`src/rtl/conv2_sched.sv`:
```
// conv2_sched: walks every output window of a 2-D convolution, issuing tap reads, MAC strobes and output writes
module conv2_sched #(
   parameter int SIZE    = 320,
   parameter int SIZEKer = 3,
   localparam int OUT = SIZE - SIZEKer + 1,
   localparam int AW  = (SIZE > 1) ? $clog2(SIZE) : 1,
   localparam int KW  = (SIZEKer > 1) ? $clog2(SIZEKer) : 1
) (
   input  logic          clock,
   input  logic          nreset,
   input  logic          start,
   input  logic          stall,
   output logic          busy,
   output logic          done,
   output logic          rd_en,
   output logic [AW-1:0] img_row,
   output logic [AW-1:0] img_col,
   output logic [KW-1:0] ker_row,
   output logic [KW-1:0] ker_col,
   output logic          acc_clr,
   output logic          acc_en,
   output logic          wr_en,
   output logic [AW-1:0] out_row,
   output logic [AW-1:0] out_col
);
   if (SIZEKer < 1 || SIZEKer > SIZE) begin : g_bad_ker
      $error("conv2_sched: SIZEKer must be in 1..SIZE");
   end
   localparam logic [KW-1:0] KMAX = KW'(SIZEKer - 1);
   localparam logic [AW-1:0] OMAX = AW'(OUT - 1);
   typedef enum logic [1:0] {S_IDLE, S_RUN, S_DRAIN, S_DONE} state_t;
   state_t st, nxt;
   logic [AW-1:0] oy, ox, s1_oy, s1_ox;
   logic [KW-1:0] kr, kc;
   logic s1_v, s1_clr, s1_last, s2_v;
   logic go, adv, last_kc, last_tap, last_ox, last_all;
   assign go       = (st == S_IDLE || st == S_DONE) && start;
   assign adv      = st == S_RUN && !stall;
   assign last_kc  = kc == KMAX;
   assign last_tap = last_kc && kr == KMAX;
   assign last_ox  = ox == OMAX;
   assign last_all = last_tap && last_ox && oy == OMAX;
   always_ff @(posedge clock or negedge nreset)
      if (!nreset) st <= S_IDLE;
      else st <= nxt;
   always_comb begin
      nxt = st;
      if (go) nxt = S_RUN;
      else if (adv && last_all) nxt = S_DRAIN;
      else if (st == S_DRAIN && !stall && !s1_v) nxt = S_DONE;
   end
   // kc runs fastest, then kr, ox, oy; counters park on the final tap of the pass
   always_ff @(posedge clock or negedge nreset) begin
      if (!nreset) begin
         oy <= '0;
         ox <= '0;
         kr <= '0;
         kc <= '0;
      end else if (go) begin
         oy <= '0;
         ox <= '0;
         kr <= '0;
         kc <= '0;
      end else if (adv && !last_all) begin
         kc <= last_kc ? '0 : kc + 1'b1;
         kr <= !last_kc ? kr : last_tap ? '0 : kr + 1'b1;
         ox <= !last_tap ? ox : last_ox ? '0 : ox + 1'b1;
         oy <= last_tap && last_ox ? oy + 1'b1 : oy;
      end
   end
   always_ff @(posedge clock or negedge nreset) begin
      if (!nreset) begin
         s1_v    <= 1'b0;
         s1_clr  <= 1'b0;
         s1_last <= 1'b0;
         s1_oy   <= '0;
         s1_ox   <= '0;
         s2_v    <= 1'b0;
         out_row <= '0;
         out_col <= '0;
      end else if (!stall) begin
         s1_v    <= adv;
         s1_clr  <= kr == '0 && kc == '0;
         s1_last <= last_tap;
         s1_oy   <= oy;
         s1_ox   <= ox;
         s2_v    <= s1_v && s1_last;
         if (s1_v && s1_last) begin
            out_row <= s1_oy;
            out_col <= s1_ox;
         end
      end
   end
   assign busy    = st == S_RUN || st == S_DRAIN;
   assign done    = st == S_DONE;
   assign rd_en   = adv;
   assign img_row = oy + AW'(kr);
   assign img_col = ox + AW'(kc);
   assign ker_row = kr;
   assign ker_col = kc;
   assign acc_en  = s1_v && !stall;
   assign acc_clr = s1_v && s1_clr && !stall;
   assign wr_en   = s2_v && !stall;
endmodule
```
`config.mk`:
```
export PLATFORM = asap7
export DESIGN_NAME = conv2_sched
export DESIGN_NICKNAME = d
export VERILOG_FILES = /design/src/rtl/conv2_sched.sv
export SDC_FILE = /design/constraint.sdc
export NUM_CORES = 1
export LEC_CHECK = 0
export CAP_MARGIN = 20
export CORE_MARGIN = 1
export CORE_UTILIZATION = 57
export CORNER = BC
export DETAILED_ROUTE_END_ITERATION = 10
export DONT_BUFFER_PORTS = 1
export GPL_ROUTABILITY_DRIVEN = 0
export PLACE_DENSITY = 0.78
export SLEW_MARGIN = 0
export SYNTH_ARGS = -nofsm -noshare
export SYNTH_HDL_FRONTEND = slang
export SYNTH_SLANG_ARGS = --single-unit
```
`constraint.sdc`:
```
# times in ps, capacitances in fF
create_clock -name clock -period 240 [get_ports clock]
set_clock_uncertainty 20 [all_clocks]
set_input_delay 36 -clock clock [delete_from_list [all_inputs] [get_ports clock]]
set_output_delay 36 -clock clock [all_outputs]
set_load 1 [all_outputs]
```
---- Word level (Yosys, flattened, before mapping) ----
Index checks and enable logic that the tools add are counted.
operators by class
  bitwise logic cells ..................... 1
  add/subtract/negate cells ............... 6
  multiplexer cells ....................... 17
  reduce and logical (&&, ||, !) cells .... 32
  equal/unequal tests ..................... 7
operator list
  kind                                                             count
  9-bit 2-to-1 mux                                                 7
  2-bit 2-to-1 mux                                                 10
  9-bit by 1-bit adder with 9-bit output, second input constant    2
  9-bit by 2-bit adder with 9-bit output                           2
  9-bit == test, second input constant                             2
  1-bit logical AND                                                15
  2-bit == test, second input constant                             4
  2-bit AND reduction                                              4
  2-bit nonzero test                                               4
  2-bit zero test                                                  3
  2-bit by 1-bit adder with 2-bit output, second input constant    2
  1-bit zero test                                                  3
  3-bit nonzero test                                               1
  2-bit by 1-bit == test with 1-bit output, second input constant  1
  1-bit logical OR                                                 2
  1-bit inverter                                                   1
storage, ports and cells
  input port bits ......................... 4
  word-level logic and storage cells ...... 76
  output and inout port bits .............. 46
  register bits ........................... 64

---- Depth between registers and ports, before layout ----
Gate-level depths: netlist of run 1.
  word-level depth ........................ 8
  depth in mapped cells ................... 7

---- Worst setup path before layout of run 1 ----
Ideal clock, no wire load.
  path kind ............................... register to output
  start point ............................. register kr[1], in the netlist ker_row[1]
  end point ............................... output port img_row[8]
  data arrival time ....................... 189.7 ps
  stages on the path, launching flop included .. 6
  path slack .............................. -5.7 ps
  required time ........................... 184.0 ps
  buffers on the path ..................... 0
  cell sequence ........................... DFFASRHQNx1 -> INVx1 -> FAx1 -> OR3x4 -> OR2x2 -> XOR2x2
between the ends
  word-level cells in the longest chain between the ends .. 1
ends and longest elaborated chain
  what                                    line  source
  start, declared                         34    logic [KW-1:0] kr, kc;
  start signal, assigned                  66    kr <= !last_kc ? kr : last_tap ? '0 : kr + 1'b1;
  9-bit by 2-bit adder with 9-bit output  97    assign img_row = oy + AW'(kr);
  end, declared                           16    output logic [AW-1:0] img_row,
Every way passes these cells.

---- Final worst setup path of run 1 ----
  start point ............................. register oy[5]
  end point ............................... output port img_row[8]
between the ends
  word-level cells in the longest chain between the ends .. 1
ends and longest elaborated chain
  what                                    line  source
  start, declared                         33    logic [AW-1:0] oy, ox, s1_oy, s1_ox;
  start signal, assigned                  68    oy <= last_tap && last_ox ? oy + 1'b1 : oy;
  9-bit by 2-bit adder with 9-bit output  97
Every way passes these cells.

==> results of run 1 <==
==> final timing paths <==
kind,endpoint,slack [ps],cells after the start
worst max-delay path,img_row[8],-32,5
worst min-delay path,s1_ox[3],4,1
worst max register to register,ox[8],3,5
worst min register to register,out_row[3],27,2
max in group asynchronous,s1_clr,146,1
min in group clock,ox[0],5,4
==> state kept, by name (all words and copies together), names as in the netlist, 2 cells and up <==
signal / cells
out_col: 9
s1_oy: 9
out_row: 9
oy: 9
st: 2
ker_col: 2
ker_row: 2
s1_ox: 9
ox: 9
==> layout by cell type (no fill, tap or decap), drive strengths merged, types with 6 or more instances in the layout <==
cell,instances
BUF,66
DFFASRHQN,64
TIEHI,64
INV,51
OA21,45
NAND2,34
AND2,20
OR3,16
NOR2,15
AND3,14
AOI21,13
OAI21,8
XNOR2,8
XOR2,7
AND5,7
AO21,6
==> layer usage <==
layer,global-route usage (%),up-vias,share of wire [%]
M5,2.92,0,3.1
M3,18.6,210,51
M4,2.23,37,9.9
M7,0,-,0
M1,-,1314,-
M2,19.5,2023,35
M6,0,0,0
==> through the flow <==
stage | instance area, um^2 | TNS (ps) | power [W] | std cells | hold WS (ps)
floorplan | 55.0 | -3.89 | 0.000980 | 420 | -0.903
global placement | 57.8 | 0 | 0.00105 | 498 | 3.98
detailed placement | 57.8 | 0 | 0.00106 | 498 | 0.478
CTS | 61.0 | -184 | 0.00140 | 532 | 0.877
global route | 61.5 | -286 | 0.00145 | 537 | 1.23
finish | 61.5 | -184 | 0.00140 | 537 | 3.72
==> timing repair <==
action | 4_1_cts | 5_1_grt
gates resized for setup | 7 | 2
hold buffers | 4 | 1
endpoints found under the hold margin | 90 | 1
pin swaps | 16 | 10
endpoints found under the setup margin | 14 | 15
setup buffers | 14 | 4
gates cloned | 0 | 1
==> report_power, final <==
group          internal (W)  switching [W]  total, W
clock network      0.000116       0.000151  0.000267
registers          0.000472      0.0000429  0.000515
logic              0.000327       0.000291  0.000618
==> final cells by class <==
class | count | area (um^2) | share of cell area [%]
timing repair buffer | 54 | 4.88 | 7.94
clock inverter | 4 | 0.321 | 0.521
multi-input combinational | 222 | 23.9 | 38.9
tie | 64 | 2.80 | 4.55
tap | 70 | 2.04 | 3.32
inverter | 47 | 2.11 | 3.44
sequential | 64 | 24.3 | 39.4
clock buffer | 12 | 1.18 | 1.92
==> worst max-delay path: cells and delay by family (launching register included) <==
family,cells,cell delay [ps]
buffers and inverters,1,14
AND/OR/NAND/NOR,3,85
XOR/XNOR,1,24
flip-flops,1,47
==> kinds of logic (layout without fill, tap and decap cells) <==
family	Yosys count	in the layout	share of synthesized area, %
flops	64	64	46.5
other cells	1	64	0.0838
simple gates	122	123	22.0
fa+ha+maj	2	2	0.782
xor+xnor	15	15	4.61
compound gates	82	82	18.0
buf+inv	71	117	7.99
==> metrics.yaml, run 1 <==
drt:
  drt-initial-drc-count: 74
  drt-m2-wl_um: 348
  wl_m3_um: 506
  first_pass_iters: 3
  final_antenna_net_count: 0
  num_vias: 3584
  wl_per_cell_um: 1.83
  vias_per_cell: 6.67
  drt-total-wl_um: 983
  m4_length_um: 97
  drc_errors: 0
synth:
  synth_most_common_cell: "DFFASRHQNx1"
  synth.area.top_cells: "DFFASRHQNx1 (46%), OA21x2 (8.8%), NAND2x1 (5.7%), INVx1 (3.9%), AND2x2 (3.4%)"
  ys_seq_area_share_pct: 46.5
  synth_flop_cell: "DFFASRHQNx1"
  netlist_area_um2: 52.2
  yosys_register_bits: 64
  postSynthAreaPerCell_um2: 0.146
  yosys.area.top_type: "DFFASRHQNx1"
  synthTopCellsByCount: "DFFASRHQNx1 (64), INVx1 (47), OA21x2 (45)"
  syn-instance-count: 357
  synth-async-reset-ratio_pct: 100
  synth-warning-count: 1
  netlist.area_leader.share_pct: 46.5
  yosys.cell_types.count: 37
timing:
  hold_viol: 0
  slew_headroom_pct: 30.8
  setup_violations: 13
  rsz0062_at_grt: "yes"
  slew_viol_final: 0
  max_freq_mhz: 3680
  fin_crit_sh_pct: 113
  worst_slew_pin_slew_ps: 221
  period_needed_ps: 272
  worst_slack_ps: -31.9
outcome:
  status: "complete, but fails checks"
  violations: "negative setup slack"
worst_setup_path:
  timing.rr.start: "oy[5]"
  end_kind: "output port"
  cp.arrival_ps: 216
  worst_setup_path_start_kind: "flip-flop"
  crit_type: "reg -> out"
  critPathLaunch: "oy[5]"
  cp_cell_sequence: "OR4x2 -> BUFx6f -> OR3x4 -> OR2x2 -> XOR2x2"
  cp_slowest_cell: "DFFASRHQNx1"
  crit_fanout: 2
  crit_required_ps: 184
  worst_path_largest_cell_delay_ps: 47
worst_hold_path:
  hold_path.class: "in -> async"
clock_network:
  cts_max_level: 3
  cts.sinks: 64
  clock_latency_ps: 45
  cts_buffers: 9
  cts_tree: "done"
  root_buffer: "BUFx2"
  cts.path.max_buffers: 2
  clk_pin_slew_ps: 24
global_route:
  grt_pass1_wl_mm: 1.53
  overflow: 0
  first_global_vias: 3196
  grtUsageTotal_pct: 8.85
  grt_max_degree: 65
final_layout:
  fillCellCount: 472
  area_growth_pct: 17.8
  final_core_util_pct: 68.5
  drive_gt1_share_pct: 37.7
  antenna_cells: 0
  final_nets: 468
die:
  die_x_um: 11.6
  die_h_um: 11.6
  rows: 35
  dieArea_um2: 134
  pin_count: 50
  start_util_pct: 58.1
  fp.coreArea_um2: 89.8
pwr:
  p_leak_nw: 35.6
  power.density_mw_per_mm2: 22800
  ir_drop_mv: 6.08
placed_design:
  dpl.hpwl_um: 677
  dp_slack_ps: 9.51
  port_buffers: 0
run:
  cap_violations: 0
No activity file was read; power rests on OpenSTA's default activity.
==> run 2: changes to the inputs <==
- CORE_UTILIZATION: 57 -> 50
- PLACE_DENSITY: 0.78 -> 0.7
- SETUP_SLACK_MARGIN: not set -> 10.0
==> run 2 against run 1 <==
The flow still finishes with violations (negative setup slack); critical endpoint unchanged; cell count is 1.9% higher; design area is 1.3% higher; power is 3.4% lower; highest routed layer unchanged; sequential share of layout area is 0.50 points lower; worst setup slack worse by 0.19 ps; critical path type unchanged.
==> metrics.yaml, run 2 (synthesized netlist as in run 1, its figures left out) <==
worst_setup_path:
  reg2reg_depth: 6
  r2r_slack_ps: 6
  r2r-end: "oy[2]"
  end_kind: "output port"
  worst_setup_path_start_kind: "flip-flop"
  crit_type: "reg -> out"
  crit_required_ps: 184
  timing.rr.start: "oy[3]"
  crit_fanout: 3
  cp.arrival_ps: 216
final_layout:
  drive_gt1_share_pct: 39.3
  final_core_util_pct: 61.4
  antenna_cells: 0
  final_nets: 474
  design_area_um2: 62.3
  area_growth_pct: 19.4
  final_cell_mix: "DFFASRHQNx1 (64), TIEHIx1 (64), BUFx3 (49), OA21x2 (45), INVx1 (43)"
timing:
  slew_viol_final: 0
  hold_viol: 0
  setup_violations: 13
  slew_headroom_pct: 32.5
  worst_slack_ps: -32.1
  period_needed_ps: 272
  fin_tns_setup_ps: -141
  rsz0062_at_grt: "yes"
  worst_slew_pin_slew_ps: 216
  fin_crit_sh_pct: 113
  max_freq_mhz: 3680
drt:
  first_pass_iters: 4
  drt-initial-drc-count: 82
  num_vias: 3568
  drt-total-wl_um: 991
  drc_errors: 0
  vias_per_cell: 6.52
  wl_per_cell_um: 1.81
  final_antenna_net_count: 0
global_route:
  overflow: 0
  grt_pass1_wl_mm: 1.59
  first_global_vias: 3235
  grt_max_degree: 65
  grtUsageTotal_pct: 8.31
clock_network:
  clk_pin_slew_ps: 23
  cts.sinks: 64
  cts_buffers: 9
  cts_max_level: 3
  cts.path.max_buffers: 2
  clock_latency_ps: 46
  cts_tree: "done"
  root_buffer: "BUFx2"
die:
  dieArea_um2: 149
  pin_count: 50
  rows: 37
  fp.coreArea_um2: 101
  die_x_um: 12.2
  die_h_um: 12.2
  start_util_pct: 51.5
outcome:
  status: "complete, but fails checks"
  violations: "negative setup slack"
worst_hold_path:
  hold_path_startpoint: "start"
  hold_path.class: "in -> reg"
  hold_depth: 2
  min_to: "ox[7]"
placed_design:
  port_buffers: 0
  dp_slack_ps: 11.7
  dpl.hpwl_um: 690
  placed_cell_area_um2: 58.3
pwr:
  p_total_w: 0.00135
  p_leak_nw: 36.4
  ir_drop_mv: 6.77
  power.density_mw_per_mm2: 21700
run:
  cap_violations: 0
==> run 2: worst max-delay path by stage <==
stage,from,endpoint,slack [ps],cells after the start
3_3_place_gp,ox[3],ox[8],14,5
4_1_cts,oy[3],img_row[8],-33,5
6_report,oy[3],img_row[8],-32,5
3_5_place_dp,ox[3],ox[8],12,5
2_1_floorplan,oy[0],img_row[8],-0.5,6
5_1_grt,oy[3],img_row[8],-39,5
==> run 2: layout make-up <==
| type | instances | area (um^2) |
|---|---|---|
| Sequential cell | 64 | 24.3 |
| Tie cell | 64 | 2.80 |
| Clock inverter | 3 | 0.219 |
| Clock buffer | 13 | 0.948 |
| Timing Repair Buffer | 61 | 5.74 |
| Inverter | 47 | 2.11 |
| Fill cell | 566 | 39.1 |
| Multi-Input combinational cell | 221 | 24.1 |
| Tap cell | 74 | 2.16 |
==> run 2: report_power, final <==
part	internal [W]	switching [W]	total (W)	leakage, nW
sequential	0.000472	0.0000428	0.000515	7.51
clock	0.0000772	0.000144	0.000221	0.712
combinational	0.000323	0.000294	0.000617	28.2
total	0.000872	0.000481	0.00135	36.4
==> run 2: timing repair <==
action                                  4_1_cts  5_1_grt
hold endpoints to repair                     90        0
resized for setup                             7        3
endpoints found under the setup margin       20       22
hold buffers                                  4        0
gates cloned                                  0        0
pin swaps                                    24       11
setup buffers                                19        5
==> run 2: worst max-delay path, cell delays in order, from the launching register on <==
cell         delay (ps)
DFFASRHQNx1          47
OR4x2                36
BUFx6f               14
OR3x4                31
OR2x2                18
XOR2x2               24
==> run 2: stage by stage <==
stage	hold WS (ps)	std cells
4_1_cts	2.00	543
3_3_place_gp	2.50	504
2_1_floorplan	-0.903	420
5_1_grt	0.531	547
3_5_place_dp	2.30	504
6_report	3.32	547
==> run 2: per-layer routing <==
| metal | global-route usage [%] | wire length (um) |
|---|---|---|
| M3 | 16.8 | 496 |
| M6 | 0 | 0 |
| M2 | 19.2 | 383 |
| M7 | 0 | 0 |
| M5 | 2.54 | 30 |
| M4 | 2.25 | 81 |
==> run 3: changes to the inputs <==
--- a/constraint.sdc
+++ b/constraint.sdc
@@ -5,2 +5,2 @@
 set_output_delay 36 -clock clock [all_outputs]
-set_load 1 [all_outputs]
+set_load 2 [all_outputs]
==> run 3 against run 2 <==
The flow still finishes with violations (negative setup slack); sequential cell count unchanged; cell count up 0.37%; routed wire length down 0.81%; highest routed layer unchanged; first-iteration DRC count up 33%; critical path type unchanged; via count down 0.14%; largest power group unchanged.
==> metrics.yaml, run 3 (synthesized netlist as in run 1, its figures left out) <==
outcome:
  status: "complete, but fails checks"
  violations: "negative setup slack"
drt:
  drt-total-wl_um: 983
  drt-initial-drc-count: 109
  first_pass_iters: 3
  wl_per_cell_um: 1.79
  vias_per_cell: 6.49
  drc_errors: 0
  num_vias: 3563
  final_antenna_net_count: 0
timing:
  slew_viol_final: 0
  setup_violations: 14
  worst_slew_pin_slew_ps: 215
  worst_slack_ps: -34.7
  period_needed_ps: 275
  fin_crit_sh_pct: 114
  max_freq_mhz: 3640
  slew_headroom_pct: 33.0
  hold_viol: 0
  rsz0062_at_grt: "yes"
pwr:
  p_total_w: 0.00144
  seq_power_share_pct: 35.7
  p_leak_nw: 37.4
  p_sw_w: 0.000550
  power.density_mw_per_mm2: 22800
  ir_drop_mv: 6.62
  internal_power_w: 0.000893
  p_comb_share_pct: 46.4
  p_clk_share_pct: 17.9
  sw_frac_of_total_pct: 38.1
final_layout:
  design_area_um2: 63.2
  fin_cells: 549
  final_cell_mix: "DFFASRHQNx1 (64), TIEHIx1 (64), BUFx3 (51), OA21x2 (45), INVx1 (41)"
  fillCellCount: 540
  drive_gt1_share_pct: 40.8
  final_core_util_pct: 62.3
  area_growth_pct: 21.0
  final_nets: 476
  antenna_cells: 0
die:
  start_util_pct: 51.5
  die_x_um: 12.2
  rows: 37
  fp.coreArea_um2: 101
  die_h_um: 12.2
  dieArea_um2: 149
  pin_count: 50
worst_setup_path:
  crit_fanout: 5
  cp.arrival_ps: 219
  end_kind: "output port"
  r2r_slack_ps: 10
  crit_type: "reg -> out"
  worst_setup_path_start_kind: "flip-flop"
  timing.rr.start: "ox[3]"
  critPathLaunch: "ker_row[1]"
  crit_required_ps: 184
placed_design:
  dp_slack_ps: 8.15
  port_buffers: 0
  placed_cell_area_um2: 58.1
  placed_cells: 502
  dpl.hpwl_um: 662
clock_network:
  cts_max_level: 3
  cts.sinks: 64
  root_buffer: "BUFx2"
  cts_buffers: 9
  cts.path.max_buffers: 2
  clock_latency_ps: 48
  cts_tree: "done"
  clk_pin_slew_ps: 28
global_route:
  grtUsageTotal_pct: 8.28
  overflow: 0
  grt_pass1_wl_mm: 1.57
  grt_max_degree: 65
  first_global_vias: 3180
worst_hold_path:
  hold_path.class: "in -> async"
run:
  cap_violations: 0
## run 3: cell count changes in the layout (fill, tap and decap cells not counted), sizes merged
| cell | previous run | this run |
|---|---|---|
| INV | 50 | 53 |
| BUF | 74 | 72 |
| AND5 | 6 | 7 |
## run 3: timing repair
item,CTS,global route
hold endpoints to repair,92,1
pin swaps,20,7
setup buffers,19,6
gates cloned,1,0
hold buffers,4,1
endpoints found under the setup margin,26,37
gates resized for setup,7,8
## run 3: cell type report
cell class	count	area, um^2	area share (%)
multi-input combinational	222	24.7	39.1
inverter	47	2.14	3.39
clock inverter	6	0.496	0.785
tap	74	2.16	3.42
tie	64	2.80	4.43
timing repair buffer	62	5.70	9.02
clock buffer	10	0.889	1.41
sequential	64	24.3	38.4
## run 3: worst paths after layout
path / end / cells after the start
setup / recovery: img_row[8] / 5
hold / removal: ker_col[0] / 1
setup reg to reg: ox[8] / 6
hold reg to reg: out_col[8] / 2
max in group asynchronous: out_row[0] / 1
min in group clock: ox[0] / 4
## run 3: power groups by stage
stage	registers, W	clock network, W	logic [W]
after CTS	0.000515	0.000258	0.000654
final	0.000515	0.000258	0.000670
after global placement	0.000532	0	0.000577
after floorplan	0.000528	0	0.000503
after detailed placement	0.000533	0	0.000581
after global routing	0.000520	0.000271	0.000698
## run 3: metal layers
metal	vias to the layer above	wire [um]	GRT usage, %	share of wire (%)
M7	-	0	0	0
M6	0	0	0	0
M5	0	25	2.93	2.5
M4	32	121	2.57	12
M3	232	461	15.6	47
M2	1971	374	19.8	38
M1	1328	-	-	-
## run 3: worst max-delay path: stages, from the launching register on
cell	delay [ps]
DFFASRHQNx1	49
INVx2	18
FAx1	21
OR3x4	38
OR2x2	18
XOR2x2	25
## run 3: stage by stage
stage | setup TNS [ps] | hold WS, ps
floorplan | -18.4 | -0.903
global placement | 0 | 2.24
detailed placement | 0 | 1.79
CTS | -291 | 1.13
global route | -409 | 2.38
finish | -318 | 5.16
